**src/rtl/keypad_divider_top.sv**
```systemverilog
// keypad_divider_top -- 8-bit hex divider calculator.
//
// Purpose:
//   Two 2-digit hex operands are typed on a 4x4 keypad. A sequential restoring
//   divider produces the quotient and remainder, and a 4-digit multiplexed
//   7-segment display shows the operands or the selected result.
//
// Ports:
//   clk_27mhz      in   system clock
//   reset_n        in   asynchronous active-low reset
//   keypad_rows    in   [3:0] keypad rows, active-low, idle 4'b1111
//   keypad_cols    out  [3:0] column drive, one-hot active-low
//   btn_div        in   operand A done, start operand B
//   btn_quot       in   divide and show the quotient
//   btn_rem        in   divide and show the remainder
//   btn_clear      in   clear everything
//   segmentos_out  out  [7:0] {dp,g,f,e,d,c,b,a}, active-low
//   anodos_out     out  [3:0] digit enables, active-low, bit 0 = rightmost
//
// Build option:
//   DIV0_ERR_EN  when defined, a divide by zero shows "Err" until cleared.
//                When undefined, it yields quotient FF and remainder = dividend.

module keypad_divider_top #(
  parameter int SCAN_CYCLES     = 27_000,
  parameter int DEBOUNCE_CYCLES = 270_000,
  parameter int REFRESH_CYCLES  = 27_000
) (
  input  logic       clk_27mhz,
  input  logic       reset_n,
  input  logic [3:0] keypad_rows,
  output logic [3:0] keypad_cols,
  input  logic       btn_div,
  input  logic       btn_quot,
  input  logic       btn_rem,
  input  logic       btn_clear,
  output logic [7:0] segmentos_out,
  output logic [3:0] anodos_out
);

  localparam int SCW = $clog2(SCAN_CYCLES + 1);
  localparam int DBW = $clog2(DEBOUNCE_CYCLES + 1);
  localparam int RFW = $clog2(REFRESH_CYCLES + 1);

  // ---------------------------------------------------------------- sync
  logic [3:0] rows_m_q, rows_s_q;
  logic [3:0] btn_m_q, btn_s_q;   // {clear, rem, quot, div}

  always_ff @(posedge clk_27mhz or negedge reset_n) begin
    if (!reset_n) begin
      rows_m_q <= 4'hF;
      rows_s_q <= 4'hF;
      btn_m_q  <= 4'h0;
      btn_s_q  <= 4'h0;
    end else begin
      rows_m_q <= keypad_rows;
      rows_s_q <= rows_m_q;
      btn_m_q  <= {btn_clear, btn_rem, btn_quot, btn_div};
      btn_s_q  <= btn_m_q;
    end
  end

  // ----------------------------------------------------- button debounce
  logic [3:0] btn_pulse;

  for (genvar gi = 0; gi < 4; gi++) begin : g_btn
    logic [DBW-1:0] cnt_q;
    logic           lvl_q;
    logic           pulse_q;

    always_ff @(posedge clk_27mhz or negedge reset_n) begin
      if (!reset_n) begin
        cnt_q   <= '0;
        lvl_q   <= 1'b0;
        pulse_q <= 1'b0;
      end else begin
        pulse_q <= 1'b0;
        if (btn_s_q[gi] == lvl_q) begin
          cnt_q <= '0;
        end else if (cnt_q == DBW'(DEBOUNCE_CYCLES - 1)) begin
          cnt_q   <= '0;
          lvl_q   <= btn_s_q[gi];
          pulse_q <= btn_s_q[gi];   // only the accepted rising edge pulses
        end else begin
          cnt_q <= cnt_q + 1'b1;
        end
      end
    end

    assign btn_pulse[gi] = pulse_q;
  end

  // Only the highest-priority button acts in a given cycle.
  logic clr_p, div_p, quot_p, rem_p;
  assign clr_p  = btn_pulse[3];
  assign div_p  = btn_pulse[0] & ~clr_p;
  assign quot_p = btn_pulse[1] & ~clr_p & ~btn_pulse[0];
  assign rem_p  = btn_pulse[2] & ~clr_p & ~btn_pulse[0] & ~btn_pulse[1];

  // ----------------------------------------------------- keypad scanner
  typedef enum logic [1:0] {K_SCAN, K_DEB, K_REL} kstate_e;

  kstate_e        kst_q;
  logic [1:0]     col_q;
  logic [SCW-1:0] scan_cnt_q;
  logic [DBW-1:0] kdeb_cnt_q;
  logic [3:0]     krow_q;
  logic           key_vld_q;
  logic [3:0]     key_val_q;

  function automatic logic [3:0] key_decode(input logic [3:0] rows_n, input logic [1:0] col);
    logic [1:0] row;
    logic [3:0] k;
    if (!rows_n[0])      row = 2'd0;
    else if (!rows_n[1]) row = 2'd1;
    else if (!rows_n[2]) row = 2'd2;
    else                 row = 2'd3;
    case ({row, col})
      4'h0: k = 4'h1;  4'h1: k = 4'h2;  4'h2: k = 4'h3;  4'h3: k = 4'hA;
      4'h4: k = 4'h4;  4'h5: k = 4'h5;  4'h6: k = 4'h6;  4'h7: k = 4'hB;
      4'h8: k = 4'h7;  4'h9: k = 4'h8;  4'hA: k = 4'h9;  4'hB: k = 4'hC;
      4'hC: k = 4'hE;  4'hD: k = 4'h0;  4'hE: k = 4'hF;  default: k = 4'hD;
    endcase
    return k;
  endfunction

  // The column is held still from the first low row until the key has been
  // released and stable, so the decoded column always matches the row.
  always_ff @(posedge clk_27mhz or negedge reset_n) begin
    if (!reset_n) begin
      kst_q      <= K_SCAN;
      col_q      <= 2'd0;
      scan_cnt_q <= '0;
      kdeb_cnt_q <= '0;
      krow_q     <= 4'hF;
      key_vld_q  <= 1'b0;
      key_val_q  <= 4'h0;
    end else begin
      key_vld_q <= 1'b0;
      case (kst_q)
        K_SCAN: begin
          if (rows_s_q != 4'hF) begin
            kst_q      <= K_DEB;
            kdeb_cnt_q <= '0;
            krow_q     <= rows_s_q;
            scan_cnt_q <= '0;
          end else if (scan_cnt_q == SCW'(SCAN_CYCLES - 1)) begin
            scan_cnt_q <= '0;
            col_q      <= col_q + 2'd1;
          end else begin
            scan_cnt_q <= scan_cnt_q + 1'b1;
          end
        end
        K_DEB: begin
          if (rows_s_q == 4'hF) begin
            kst_q <= K_SCAN;                    // bounce or stale row: resume scanning
          end else if (rows_s_q != krow_q) begin
            krow_q     <= rows_s_q;             // pattern changed: restart stability window
            kdeb_cnt_q <= '0;
          end else if (kdeb_cnt_q == DBW'(DEBOUNCE_CYCLES - 1)) begin
            key_vld_q  <= 1'b1;
            key_val_q  <= key_decode(rows_s_q, col_q);
            kst_q      <= K_REL;
            kdeb_cnt_q <= '0;
          end else begin
            kdeb_cnt_q <= kdeb_cnt_q + 1'b1;
          end
        end
        K_REL: begin
          if (rows_s_q != 4'hF) begin
            kdeb_cnt_q <= '0;
          end else if (kdeb_cnt_q == DBW'(DEBOUNCE_CYCLES - 1)) begin
            kst_q      <= K_SCAN;
            kdeb_cnt_q <= '0;
          end else begin
            kdeb_cnt_q <= kdeb_cnt_q + 1'b1;
          end
        end
        default: kst_q <= K_SCAN;
      endcase
    end
  end

  assign keypad_cols = ~(4'b0001 << col_q);

  // ------------------------------------------------- calculator + divider
  typedef enum logic [1:0] {ENTER_A, ENTER_B, DIVIDING, SHOW} state_e;

  state_e     state_q;
  logic [7:0] num1_q, num2_q;
  logic [7:0] quo_q, rem_q;      // quo_q starts as the dividend and shifts into the quotient
  logic [3:0] div_cnt_q;
  logic       sel_rem_q;
`ifdef DIV0_ERR_EN
  logic       err_q;
`endif

  logic [8:0] div_shift;
  logic [7:0] div_diff;
  logic       div_ge;
  assign div_shift = {rem_q, quo_q[7]};
  assign div_ge    = (div_shift >= {1'b0, num2_q});
  // When the subtraction is taken the difference is below the divisor, so 8 bits suffice.
  assign div_diff  = div_shift[7:0] - num2_q;

  always_ff @(posedge clk_27mhz or negedge reset_n) begin
    if (!reset_n) begin
      state_q   <= ENTER_A;
      num1_q    <= 8'h00;
      num2_q    <= 8'h00;
      quo_q     <= 8'h00;
      rem_q     <= 8'h00;
      div_cnt_q <= 4'd0;
      sel_rem_q <= 1'b0;
`ifdef DIV0_ERR_EN
      err_q     <= 1'b0;
`endif
    end else if (clr_p) begin
      state_q   <= ENTER_A;
      num1_q    <= 8'h00;
      num2_q    <= 8'h00;
      sel_rem_q <= 1'b0;
`ifdef DIV0_ERR_EN
      err_q     <= 1'b0;
`endif
    end else begin
      case (state_q)
        ENTER_A: begin
          if (div_p) begin
            state_q <= ENTER_B;
            num2_q  <= 8'h00;
          end else if (key_vld_q) begin
            num1_q <= {num1_q[3:0], key_val_q};
          end
        end
        ENTER_B: begin
          if (quot_p || rem_p) begin
            sel_rem_q <= rem_p;
            quo_q     <= num1_q;
            rem_q     <= 8'h00;
            div_cnt_q <= 4'd0;
            state_q   <= DIVIDING;
          end else if (key_vld_q) begin
            num2_q <= {num2_q[3:0], key_val_q};
          end
        end
        DIVIDING: begin
          if (num2_q == 8'h00) begin
            quo_q   <= 8'hFF;
            rem_q   <= num1_q;
            state_q <= SHOW;
`ifdef DIV0_ERR_EN
            err_q   <= 1'b1;
`endif
          end else if (div_cnt_q == 4'd8) begin
            state_q <= SHOW;                    // ninth clock: completion
          end else begin
            if (div_ge) begin
              rem_q <= div_diff;
              quo_q <= {quo_q[6:0], 1'b1};
            end else begin
              rem_q <= div_shift[7:0];
              quo_q <= {quo_q[6:0], 1'b0};
            end
            div_cnt_q <= div_cnt_q + 4'd1;
          end
        end
        SHOW: begin
          if (quot_p)     sel_rem_q <= 1'b0;
          else if (rem_p) sel_rem_q <= 1'b1;
        end
        default: state_q <= ENTER_A;
      endcase
    end
  end

  // ------------------------------------------------------------ display
  function automatic logic [6:0] hex_font(input logic [3:0] n);
    logic [6:0] s;
    case (n)
      4'h0: s = 7'h40; 4'h1: s = 7'h79; 4'h2: s = 7'h24; 4'h3: s = 7'h30;
      4'h4: s = 7'h19; 4'h5: s = 7'h12; 4'h6: s = 7'h02; 4'h7: s = 7'h78;
      4'h8: s = 7'h00; 4'h9: s = 7'h10; 4'hA: s = 7'h08; 4'hB: s = 7'h03;
      4'hC: s = 7'h46; 4'hD: s = 7'h21; 4'hE: s = 7'h06; default: s = 7'h0E;
    endcase
    return s;
  endfunction

  logic [RFW-1:0] ref_cnt_q;
  logic [1:0]     slot_q;
  logic [7:0]     seg_q, seg_d, seg_norm;
  logic [3:0]     an_q, an_d;
  logic [3:0]     disp_nib;
  logic           disp_blank, disp_dp;
  logic [7:0]     result;

  assign result = sel_rem_q ? rem_q : quo_q;

  always_comb begin
    disp_nib   = 4'h0;
    disp_blank = 1'b1;
    disp_dp    = 1'b0;
    case (state_q)
      ENTER_A: begin
        if (slot_q == 2'd0)      begin disp_nib = num1_q[3:0]; disp_blank = 1'b0; end
        else if (slot_q == 2'd1) begin disp_nib = num1_q[7:4]; disp_blank = 1'b0; end
      end
      ENTER_B, DIVIDING: begin
        disp_blank = 1'b0;
        case (slot_q)
          2'd0:    disp_nib = num2_q[3:0];
          2'd1:    disp_nib = num2_q[7:4];
          2'd2:    disp_nib = num1_q[3:0];
          default: disp_nib = num1_q[7:4];
        endcase
      end
      SHOW: begin
        if (slot_q == 2'd0) begin
          disp_nib   = result[3:0];
          disp_blank = 1'b0;
          disp_dp    = sel_rem_q;
        end else if (slot_q == 2'd1) begin
          disp_nib   = result[7:4];
          disp_blank = 1'b0;
        end
      end
      default: ;
    endcase
  end

  assign seg_norm = disp_blank ? 8'hFF : {~disp_dp, hex_font(disp_nib)};

`ifdef DIV0_ERR_EN
  // "Err" overrides the result until a clear.
  always_comb begin
    seg_d = seg_norm;
    if (state_q == SHOW && err_q) begin
      case (slot_q)
        2'd3:    seg_d = 8'hFF;
        2'd2:    seg_d = 8'b1000_0110;
        default: seg_d = 8'b1010_1111;
      endcase
    end
  end
`else
  assign seg_d = seg_norm;
`endif

  assign an_d = ~(4'b0001 << slot_q);

  always_ff @(posedge clk_27mhz or negedge reset_n) begin
    if (!reset_n) begin
      ref_cnt_q <= '0;
      slot_q    <= 2'd0;
      an_q      <= 4'hF;
      seg_q     <= 8'hFF;
    end else begin
      if (ref_cnt_q == RFW'(REFRESH_CYCLES - 1)) begin
        ref_cnt_q <= '0;
        slot_q    <= slot_q + 2'd1;
      end else begin
        ref_cnt_q <= ref_cnt_q + 1'b1;
      end
      an_q  <= an_d;
      seg_q <= seg_d;
    end
  end

  assign anodos_out    = an_q;
  assign segmentos_out = seg_q;

endmodule

```
**config.mk**
```make
export PLATFORM = ihp-sg13g2
export DESIGN_NAME = keypad_divider_top
export DESIGN_NICKNAME = d
export VERILOG_FILES = /design/src/rtl/keypad_divider_top.sv
export SDC_FILE = /design/constraint.sdc
export NUM_CORES = 1
export LEC_CHECK = 0
export BUFFER_PORTS_ARGS = -buffer_cell sg13g2_buf_4
export CAP_MARGIN = 30
export CORE_ASPECT_RATIO = 1.2
export CORE_UTILIZATION = 33
export CTS_CLUSTER_SIZE = 6
export DETAILED_ROUTE_END_ITERATION = 10
export PLACE_DENSITY = 0.6
export SLEW_MARGIN = 20
export SYNTH_ARGS = -nofsm -noshare
export SYNTH_HDL_FRONTEND = slang
export SYNTH_SLANG_ARGS = --single-unit
```
**constraint.sdc**
```tcl
create_clock -name clk_27mhz -period 1.5 [get_ports clk_27mhz]
set_input_delay 0.225 -clock clk_27mhz [delete_from_list [all_inputs] [get_ports clk_27mhz]]
set_output_delay 0.225 -clock clk_27mhz [all_outputs]
set_load 0.005 [all_outputs]
```
==> results of run 1 <==
where the power goes:
group	total [mW]	switching, mW	internal (mW)
sequential	7.83	0.0375	7.79
clock	6.17	1.87	4.29
combinational	0.258	0.165	0.0926
stage by stage:
| stage | setup WS, ns | hold WS (ns) | std cells | utilization (%) | TNS, ns |
|---|---|---|---|---|---|
| 2_1_floorplan | 0.0775 | 0.184 | 1182 | - | 0 |
| 3_3_place_gp | 0.0465 | 0.185 | 1242 | 34.3 | 0 |
| 3_5_place_dp | 0.0228 | 0.184 | 1242 | 34.3 | 0 |
| 4_1_cts | 0.0145 | 0.0201 | 1296 | 37.7 | 0 |
| 5_1_grt | -0.0673 | 0.00776 | 1323 | 38.2 | -0.250 |
| 6_report | 0.0318 | 0.0465 | 1323 | 38.2 | 0 |
final timing paths:
path | startpoint | end | slack (ns) | cells past startpoint
setup reg to reg | num2_q[0] | rem_q[0] | 0.03 | 8
hold / removal | keypad_rows[2] | rows_m_q[2] | 0.05 | 2
hold reg to reg | btn_m_q[3] | btn_s_q[3] | 0.19 | 0
setup / recovery | num2_q[0] | rem_q[0] | 0.03 | 8
max in group asynchronous | reset_n | num2_q[2] | 0.81 | 3
min in group asynchronous | reset_n | g_btn[0].pulse_q | 0.26 | 2
flip-flops by register name, summed over array words and instances (netlist names), 8 cells and up:
name	flops
quo_q	8
g_btn.cnt_q	76
num1_q	8
ref_cnt_q	15
segmentos_out	8
num2_q	8
rem_q	8
kdeb_cnt_q	19
scan_cnt_q	15
cell type report:
cell class | instances | area (µm²) | area share (%)
clock buffers | 49 | 2030 | 8.73
inverters | 57 | 310 | 1.34
repair buffers | 190 | 1690 | 7.26
flip-flops and latches | 215 | 10500 | 45.4
multi-input cells | 811 | 8630 | 37.2
clock inverters | 1 | 5.44 | 0.0235
what timing repair did:
action / in CTS / in global routing
endpoints found under the setup margin: 0 / 27
setup buffers: 0 / 28
resized for setup: 0 / 19
hold endpoints to repair: 4 / 0
hold buffers: 4 / 0
placed cells by master, fill, tap and decap left out, types with 33 or more instances in the layout:
| cell | count |
|---|---|
| a21oi_1 | 33 |
| buf_1 | 142 |
| buf_16 | 40 |
| dfrbpq_1 | 210 |
| inv_1 | 58 |
| nand2_1 | 86 |
| nand3_1 | 41 |
| nor2_1 | 142 |
| nor3_1 | 34 |
| o21ai_1 | 76 |
| xnor2_1 | 57 |
| xor2_1 | 70 |
layer usage:
layer,up-vias,GRT usage (%),routed length [µm]
Metal1,4429,-,-
Metal4,4,0.0484,934
Metal5,-,0,60
Metal3,157,7.57,13000
Metal2,3784,13.8,17600
kinds of logic after synthesis:
family / after synthesis
buf+inv: 156
flops: 215
compound gates: 150
xor+xnor: 127
mux: 31
simple gates: 503
==> out/results.txt, run 1 <==
Status = complete, no violations
Initial antenna violation count = 0
Slew margin rel. = 85.6%
Largest cells by area after synthesis = dfrbpq_1 (52%), nor2_1 (5.1%), xor2_1 (5.0%), xnor2_1 (4.1%), o21ai_1 (3.4%)
Mapped Nets = 1192
Die Ht = 307 µm
Final HPWL from detailed placement = 22900 µm
Complex-gate fraction of the synthesized area = 7.35%
Final Hold Violating Endpoints = 0
# fillers = 3737
Clock Path Buffers = 3
Root Buffer = buf_8
CTS Buf Count = 45
Die footprint = 80500 µm²
Via Count = 8374
Final worst path period share = 97.9%
Cell Area, Placed = 20800 µm²
Final antenna-violating net count = 0
Layout Nets = 1330
Port bufs = 25
Tap cell count = 0
First-pass GRT wire length = 51900 µm
Slew @ Worst Pin = 0.361 ns
Min cycle time layout = 1.47 ns
# Max-Cap Violations = 0
Final Cell Area = 23200 µm²
Xor/xnor share of the synthesized area = 9.04%
DR pass1 iterations = 4
Syn Inst Count = 1182
H-tree depth = 3
Share of the synthesized area in the top cell type = 51.6%
Final setup violation count = 0
Sink Count = 215
Seq cells post-synth = 215
All-Layer GR Usage = 5.18%
Crit path buffers/inverters = 1
Sequential area share after synthesis = 51.6%
Vias in the first global route = 8447
Worst setup EP type = register
Worst Hold Class = input port to register
Initial Utilization = 33.5%
Critical path data required time = 1.67 ns
Maximum fanout along the worst path = 4
Initial DRC Count = 544
Top cells by instance count after synthesis = dfrbpq_1 (215), nor2_1 (144), nand2_1 (86)
Post-synth top area cell = dfrbpq_1
Mapped Area = 20400 µm²
Static Leak = 2480 nW
Crit Path Class = register to register
Chip width = 262 µm
CTS tree = built
Max incr delay on CP = 0.20 ns
Cell repeated most along the worst path = a221oi_1
Clock Latency Late Sink = 0.30 ns
Final clock skew = 0.00756 ns
Max-fanout violation count = 0
Diode count = 0
Crit path DAT = 1.64 ns
Syn avg cell area = 17.3 µm²
Remaining DRCs = 0
Std-Cell Rows = 71
Worst vdd ir = 6440 µV
Vias per inst = 6.33
Max-slew violations = 0
CP startpoint kind = register
Most common cell in the netlist = dfrbpq_1
Power consumption = 14.3 mW
Mux cell area share after synthesis = 3.54%
Worst-path cell chain = nor2b_2 -> a221oi_1 -> nand3b_1 -> nand4_1 -> buf_2 -> a221oi_1 -> xnor2_1 -> o21ai_1
Reg clk slew, reported paths = 0.02 ns
Yosys cell types = 38
Syn-to-layout area delta = 13.7%
Core area = 60800 µm²
Main combinational cell family by area after synthesis = simple AND/OR/NAND/NOR gates
Share of layout cells above drive strength 1 = 9.22%
I/O Pins = 26
Total gr overflow = 0
DR WL/cell = 23.9 µm
Crit-path slowest cell = a221oi_1
RSZ-0062 raised after global routing = true
Largest net degree at the start of global routing = 9
Ys flop type = dfrbpq_1
P per Cell Area = 614 nW/µm²
YS warnings = 1
Total wire length = 31600 µm
Delay-heaviest family, CP = compound AO/OA/AOI/OAI gates
RePlAce Congestion = 0.467
FMAX = 681 MHz
Simple-gate share of the synthesized area = 22.2%
No activity file was read; power rests on OpenSTA's default activity.
==> run 2, diff against run 1 <==
Settings changed: CAP_MARGIN 30 to default, CORE_UTILIZATION 33 to 60, PLACE_DENSITY 0.6 to 0.91.
Clock period 1.5 ns to 1.6 ns, I/O delays scaled along.
==> out/results.txt, run 2 (synthesis results as in run 1) <==
Setup TNS Final = 0 ns (unchanged)
Total gr overflow = 0 (unchanged)
Chip width = 203 µm (-22%)
Final HPWL from detailed placement = 22000 µm (-3.8%)
Die Ht = 237 µm (-23%)
Remaining DRCs = 0 (unchanged)
H-tree depth = 3 (unchanged)
I/O Pins = 26 (unchanged)
Final clock skew = 0.0127 ns (+0.00517 ns)
Port bufs = 25 (unchanged)
Reg clk slew, reported paths = 0.02 ns (about the same)
Largest net degree at the start of global routing = 9 (unchanged)
Initial DRC Count = 689 (+27%)
Slew @ Worst Pin = 0.372 ns (+0.0111 ns)
Final Hold Violating Endpoints = 0 (unchanged)
# Max-Cap Violations = 0 (unchanged)
Final setup violation count = 0 (unchanged)
Reg with most FFs = g_btn.cnt_q
Vias per inst = 6.78 (+7.2%)
Tap cell count = 0 (unchanged)
Crit Path Class = register to register
Final worst path period share = 95.8% (-2.1 points)
Max-fanout violation count = 0 (unchanged)
Final Util = 67.6% (+29 points)
Static Leak = 861 nW (-65%)
Initial Utilization = 60.6% (+27 points)
First-pass GRT wire length = 52900 µm (+1.9%)
Via Count = 8603 (+2.7%)
Min cycle time layout = 1.53 ns (+0.0639 ns)
Max-slew violations = 0 (unchanged)
FMAX = 653 MHz (-4.2%)
Share of layout cells above drive strength 1 = 8.60% (-0.63 points)
DR pass1 iterations = 5 (+1)
Initial antenna violation count = 0 (unchanged)
Biggest regs = g_btn.cnt_q x76, kdeb_cnt_q x19
Worst vdd ir = 9550 µV (+48%)
Clock Latency Late Sink = 0.31 ns (about the same)
Slew margin rel. = 85.2% (-0.44 points)
Worst setup EP type = register
Status = complete, no violations
Critical path data required time = 1.78 ns (+0.11 ns)
Clock Path Buffers = 3 (unchanged)
Root Buffer = buf_8
CTS Buf Count = 45 (unchanged)
DR WL/cell = 25.5 µm (+6.8%)
CTS tree = built
Diode count = 0 (unchanged)
CP startpoint kind = register
Total wire length = 32300 µm (+2.4%)
Crit path DAT = 1.72 ns (+0.08 ns)
Die footprint = 48200 µm² (-40%)
All-Layer GR Usage = 9.04% (+3.9 points)
Std-Cell Rows = 53 (-25%)
Post-placement cell count = 1203 (-3.1%)
RePlAce Congestion = 0.480 (+2.8%)
Final antenna-violating net count = 0 (unchanged)
Syn-to-layout area delta = 11.6%
P per Cell Area = 586 nW/µm² (-4.6%)
Layout Cells excl Fill = 1268 (-4.2%)
Core area = 33700 µm² (-45%)
Layout Nets = 1275 (-4.1%)
Power consumption = 13.3 mW (-6.4%)
Largest register FFs = 76 (unchanged)
Vias in the first global route = 8346 (-1.2%)
Sink Count = 215 (unchanged)
Worst Hold Class = input port to register
Maximum fanout along the worst path = 8 (+4)
Commonest cells after routing, fill and taps aside = dfrbpq_1 (210), nor2_1 (144), buf_1 (93), nand2_1 (86), o21ai_1 (76)
Most common cell after layout, fill and taps aside = dfrbpq_1
-- run 2: final cells by class --
class,instances,area (µm²)
fill,1398,10900
sequential,215,10500
multi-input combinational,811,8610
clock buffer,49,2030
timing repair buffer,135,1260
inverter,57,310
clock inverter,1,5.44
-- run 2: per-layer routing --
layer	global-route usage (%)	up-vias	wire length [µm]
Metal3	11.9	355	12200
Metal4	0.349	6	2030
Metal2	25.7	3916	18100
Metal5	0	-	12
Metal1	-	4326	-
-- run 2: power by group --
part / switching, mW / internal (mW) / total (mW)
Combinational: 0.153 / 0.0852 / 0.238
Sequential: 0.0399 / 7.31 / 7.35
Clock: 1.73 / 4.02 / 5.76
Total: 1.93 / 11.4 / 13.3
-- run 2: worst max-delay path: stages (launching register included) --
cell and delay [ns]:
dfrbpq_1 0.25, buf_1 0.15, nand3b_1 0.17, a21oi_1 0.17, o21ai_1 0.14, buf_1 0.16, a21o_1 0.16, nor3_1 0.15
nor4_2 0.06
-- run 2: what timing repair did --
item                                   in CTS  in global routing
cloned                                      0                  0
pin swaps                                   2                  8
endpoints found under the hold margin       0                  4
hold buffers                                0                  4
resized for setup                           0                  8
setup endpoints to repair                   1                 18
setup buffers                               1                 10
-- run 2: worst paths after layout --
kind	from	to	slack, ns	cells past startpoint
setup / recovery	state_q[0]	rem_q[4]	0.07	8
min in group asynchronous	reset_n	ref_cnt_q[14]	0.17	1
setup reg to reg	state_q[0]	rem_q[4]	0.07	8
max in group asynchronous	reset_n	scan_cnt_q[14]	0.86	4
hold reg to reg	rows_m_q[3]	rows_s_q[3]	0.19	0
hold / removal	keypad_rows[3]	rows_m_q[3]	0.06	2
-- run 2: stage by stage --
step	instance area [µm²]	hold slack [ns]	setup WS [ns]
floorplan	20400	0.184	0.177
global placement	20500	0.185	0.133
detailed placement	20500	0.184	0.0251
CTS	22600	0.00664	0.000532
global route	22800	0.0337	-0.0308
finish	22800	0.0622	0.0679
==> run 3, diff against run 2 <==
Settings changed: SETUP_SLACK_MARGIN from default to 0.4.
Clock period 1.6 ns to 1.9 ns, I/O delays scaled along.
==> out/results.txt, run 3 (synthesis results as in run 1) <==
Worst-path cell chain = nor2b_2 -> nor3_1 -> nor3_2 -> nand4_1 -> buf_2 -> a221oi_1 -> xnor2_1 -> a221oi_1
Net switching power = 1.62 mW (-16%)
Largest net degree at the start of global routing = 9 (unchanged)
Syn-to-layout area delta = 12.3%
FMAX = 660 MHz (+1.1%)
Vias in the first global route = 8237 (-1.3%)
# Max-Cap Violations = 0 (unchanged)
CP endpoint = rem_q[5]
Cell repeated most along the worst path = a221oi_1
RePlAce Congestion = 0.481 (+0.40%)
WL Metal2 = 18700 µm (+3.4%)
P per Cell Area = 490 nW/µm² (-16%)
Root Buffer = buf_8
FF-to-FF Start = rem_q[5]
Flop-to-flop setup slack = 0.38 ns (+0.32 ns)
# fillers = 1387 (-0.79%)
Setup TNS Final = 0 ns (unchanged)
Slew margin rel. = 83.2% (-2.0 points)
Clock Latency Late Sink = 0.30 ns (about the same)
Max-fanout violation count = 0 (unchanged)
Worst r2r path cells = 8 (unchanged)
Largest register FFs = 76 (unchanged)
Chip width = 203 µm (unchanged)
Commonest cells after routing, fill and taps aside = dfrbpq_1 (204), nor2_1 (139), buf_1 (103), nand2_1 (85), o21ai_1 (76)
Maximum fanout along the worst path = 8 (unchanged)
I/O Pins = 26 (unchanged)
Worst vdd ir = 8210 µV (-14%)
Critical path data required time = 2.06 ns (+0.28 ns)
Total wire length = 33200 µm (+2.6%)
RSZ-0062 raised after global routing = true
Initial DRC Count = 674 (-2.2%)
Biggest regs = g_btn.cnt_q x76, kdeb_cnt_q x19
Initial antenna violation count = 0 (unchanged)
Reg with most FFs = g_btn.cnt_q
Status = complete, no violations
Die Ht = 237 µm (unchanged)
Worst path depth = 8 (unchanged)
Worst Hold Class = input port to register
Reg-to-reg endpoint = rem_q[5]
Final antenna-violating net count = 0 (unchanged)
Static Leak = 855 nW (-0.74%)
Port bufs = 25 (unchanged)
Tap cell count = 0 (unchanged)
Crit Path Class = register to register
Post-placement cell count = 1187 (-1.3%)
Worst setup EP type = register
Sequential power share = 55.1% (about the same)
Total gr overflow = 0 (unchanged)
Final Hold Violating Endpoints = 0 (unchanged)
Sequential Area = 10600 µm² (+0.10%)
Via Count = 8727 (+1.4%)
CP startpoint kind = register
Most common cell after layout, fill and taps aside = dfrbpq_1
Max incr delay on CP = 0.24 ns (about the same)
Reg clk slew, reported paths = 0.02 ns (about the same)
Initial Utilization = 60.6% (unchanged)
Delay-heaviest family, CP = simple AND/OR/NAND/NOR gates
Layout Cells excl Fill = 1279 (+0.87%)
Clk network pwr share = 43.2% (about the same)
Core area = 33700 µm² (unchanged)
Vias per inst = 6.82 (+0.57%)
Final clock skew = 0.0113 ns (-0.00140 ns)
Final HPWL from detailed placement = 21600 µm (-1.9%)
All-Layer GR Usage = 9.08% (+0.039 points)
Layout Nets = 1286 (+0.86%)
DR WL/cell = 25.9 µm (+1.7%)
First-pass GRT wire length = 52800 µm (about the same)
Std-Cell Rows = 53 (unchanged)
Slew @ Worst Pin = 0.421 ns (+0.0490 ns)
Sw frac = 14.5% (+0.025 points)
Sink Count = 215 (unchanged)
Metal3 WL post-DR = 12300 µm (+0.25%)
H-tree depth = 3 (unchanged)
CTS tree = built
DR pass1 iterations = 5 (unchanged)
Power consumption = 11.2 mW (-16%)
Final worst path period share = 79.8% (-16 points)
WL Metal4 = 2170 µm (+6.7%)
Crit-path slowest cell = dfrbpq_2
Final setup violation count = 0 (unchanged)
Clock Path Buffers = 3 (unchanged)
Crit path buffers/inverters = 1 (-1)
Die footprint = 48200 µm² (unchanged)
CTS Buf Count = 45 (unchanged)
Share of layout cells above drive strength 1 = 11.1% (+2.5 points)
Diode count = 0 (unchanged)
Start point of the critical path = rem_q[5]
Remaining DRCs = 0 (unchanged)
Min cycle time layout = 1.52 ns (-0.0167 ns)
Int Pwr = 9.61 mW (-16%)
Crit path DAT = 1.67 ns (-0.05 ns)
Max-slew violations = 0 (unchanged)
Logic pwr share = 1.8% (about the same)
Area of the multi-input gates = 8690 µm² (+0.95%)
==> run 3: changes by cell type in the layout (fill, tap and decap cells not counted), sizes merged <==
cell | previous run | this run
buf | 180 | 195
dlygate4sd3 | 4 | 0
==> run 3: repair_timing <==
action,in CTS,in global routing
pin swaps,10,23
endpoints found under the setup margin,21,52
setup buffers,21,21
resized for setup,8,42
hold buffers,0,0
==> run 3: worst reg2reg max path: cells and delay by family, from the launching register on <==
| family | cells | stage delay (ns) |
|---|---|---|
| and+or+nand+nor | 4 | 0.58 |
| AOI/OAI and AO/OA | 2 | 0.32 |
| DFF | 1 | 0.24 |
| buffers and inverters | 1 | 0.14 |
| xor gates and xnor gates | 1 | 0.11 |
==> run 3: how the worst min path moves through the flow <==
stage,startpoint,endpoint,slack [ns],cells after the start
final,btn_div,btn_m_q[0],0.08,1
after global routing,btn_clear,btn_m_q[3],0.04,1
after CTS,btn_div,btn_m_q[0],0.06,1
after detailed placement,rows_m_q[3],rows_s_q[3],0.18,0
after global placement,rows_m_q[0],rows_s_q[0],0.19,0
after floorplan,btn_m_q[0],btn_s_q[0],0.18,0
==> run 3: routing by layer <==
layer | vias to the layer above | GRT usage (%) | part of all wire, %
Metal5 | - | 0 | 0.20
Metal4 | 8 | 0.330 | 6.5
Metal3 | 402 | 11.5 | 37
Metal2 | 3982 | 26.4 | 56
Metal1 | 4335 | - | -
==> run 3: stage by stage <==
step           cell area (µm²)  worst slack, ns  utilization [%]  hold slack, ns
3_3_place_gp             20400            0.262             60.6           0.185
2_1_floorplan            20400            0.477                -           0.184
3_5_place_dp             20400            0.218             60.6           0.184
6_report                 22900            0.385             68.1          0.0772
4_1_cts                  22600            0.400             67.2          0.0603
5_1_grt                  22900            0.288             68.1          0.0446
==> run 3: final cells by class <==
| cell class | instances | share of cell area (%) |
|---|---|---|
| inverter | 57 | 1.36 |
| clock inverter | 1 | 0.0238 |
| multi-input combinational | 811 | 37.9 |
| clock buffer | 49 | 8.85 |
| sequential | 215 | 46.1 |
| timing repair buffer | 146 | 5.78 |
==> run 3: power by group through the flow <==
stage | clock network, mW | logic, mW | registers [mW]
floorplan | 0 | 0.0939 | 6.22
global placement | 0 | 0.183 | 6.22
finish | 4.85 | 0.199 | 6.18
detailed placement | 0 | 0.190 | 6.23
global route | 5.04 | 0.221 | 6.19
CTS | 4.88 | 0.196 | 6.18
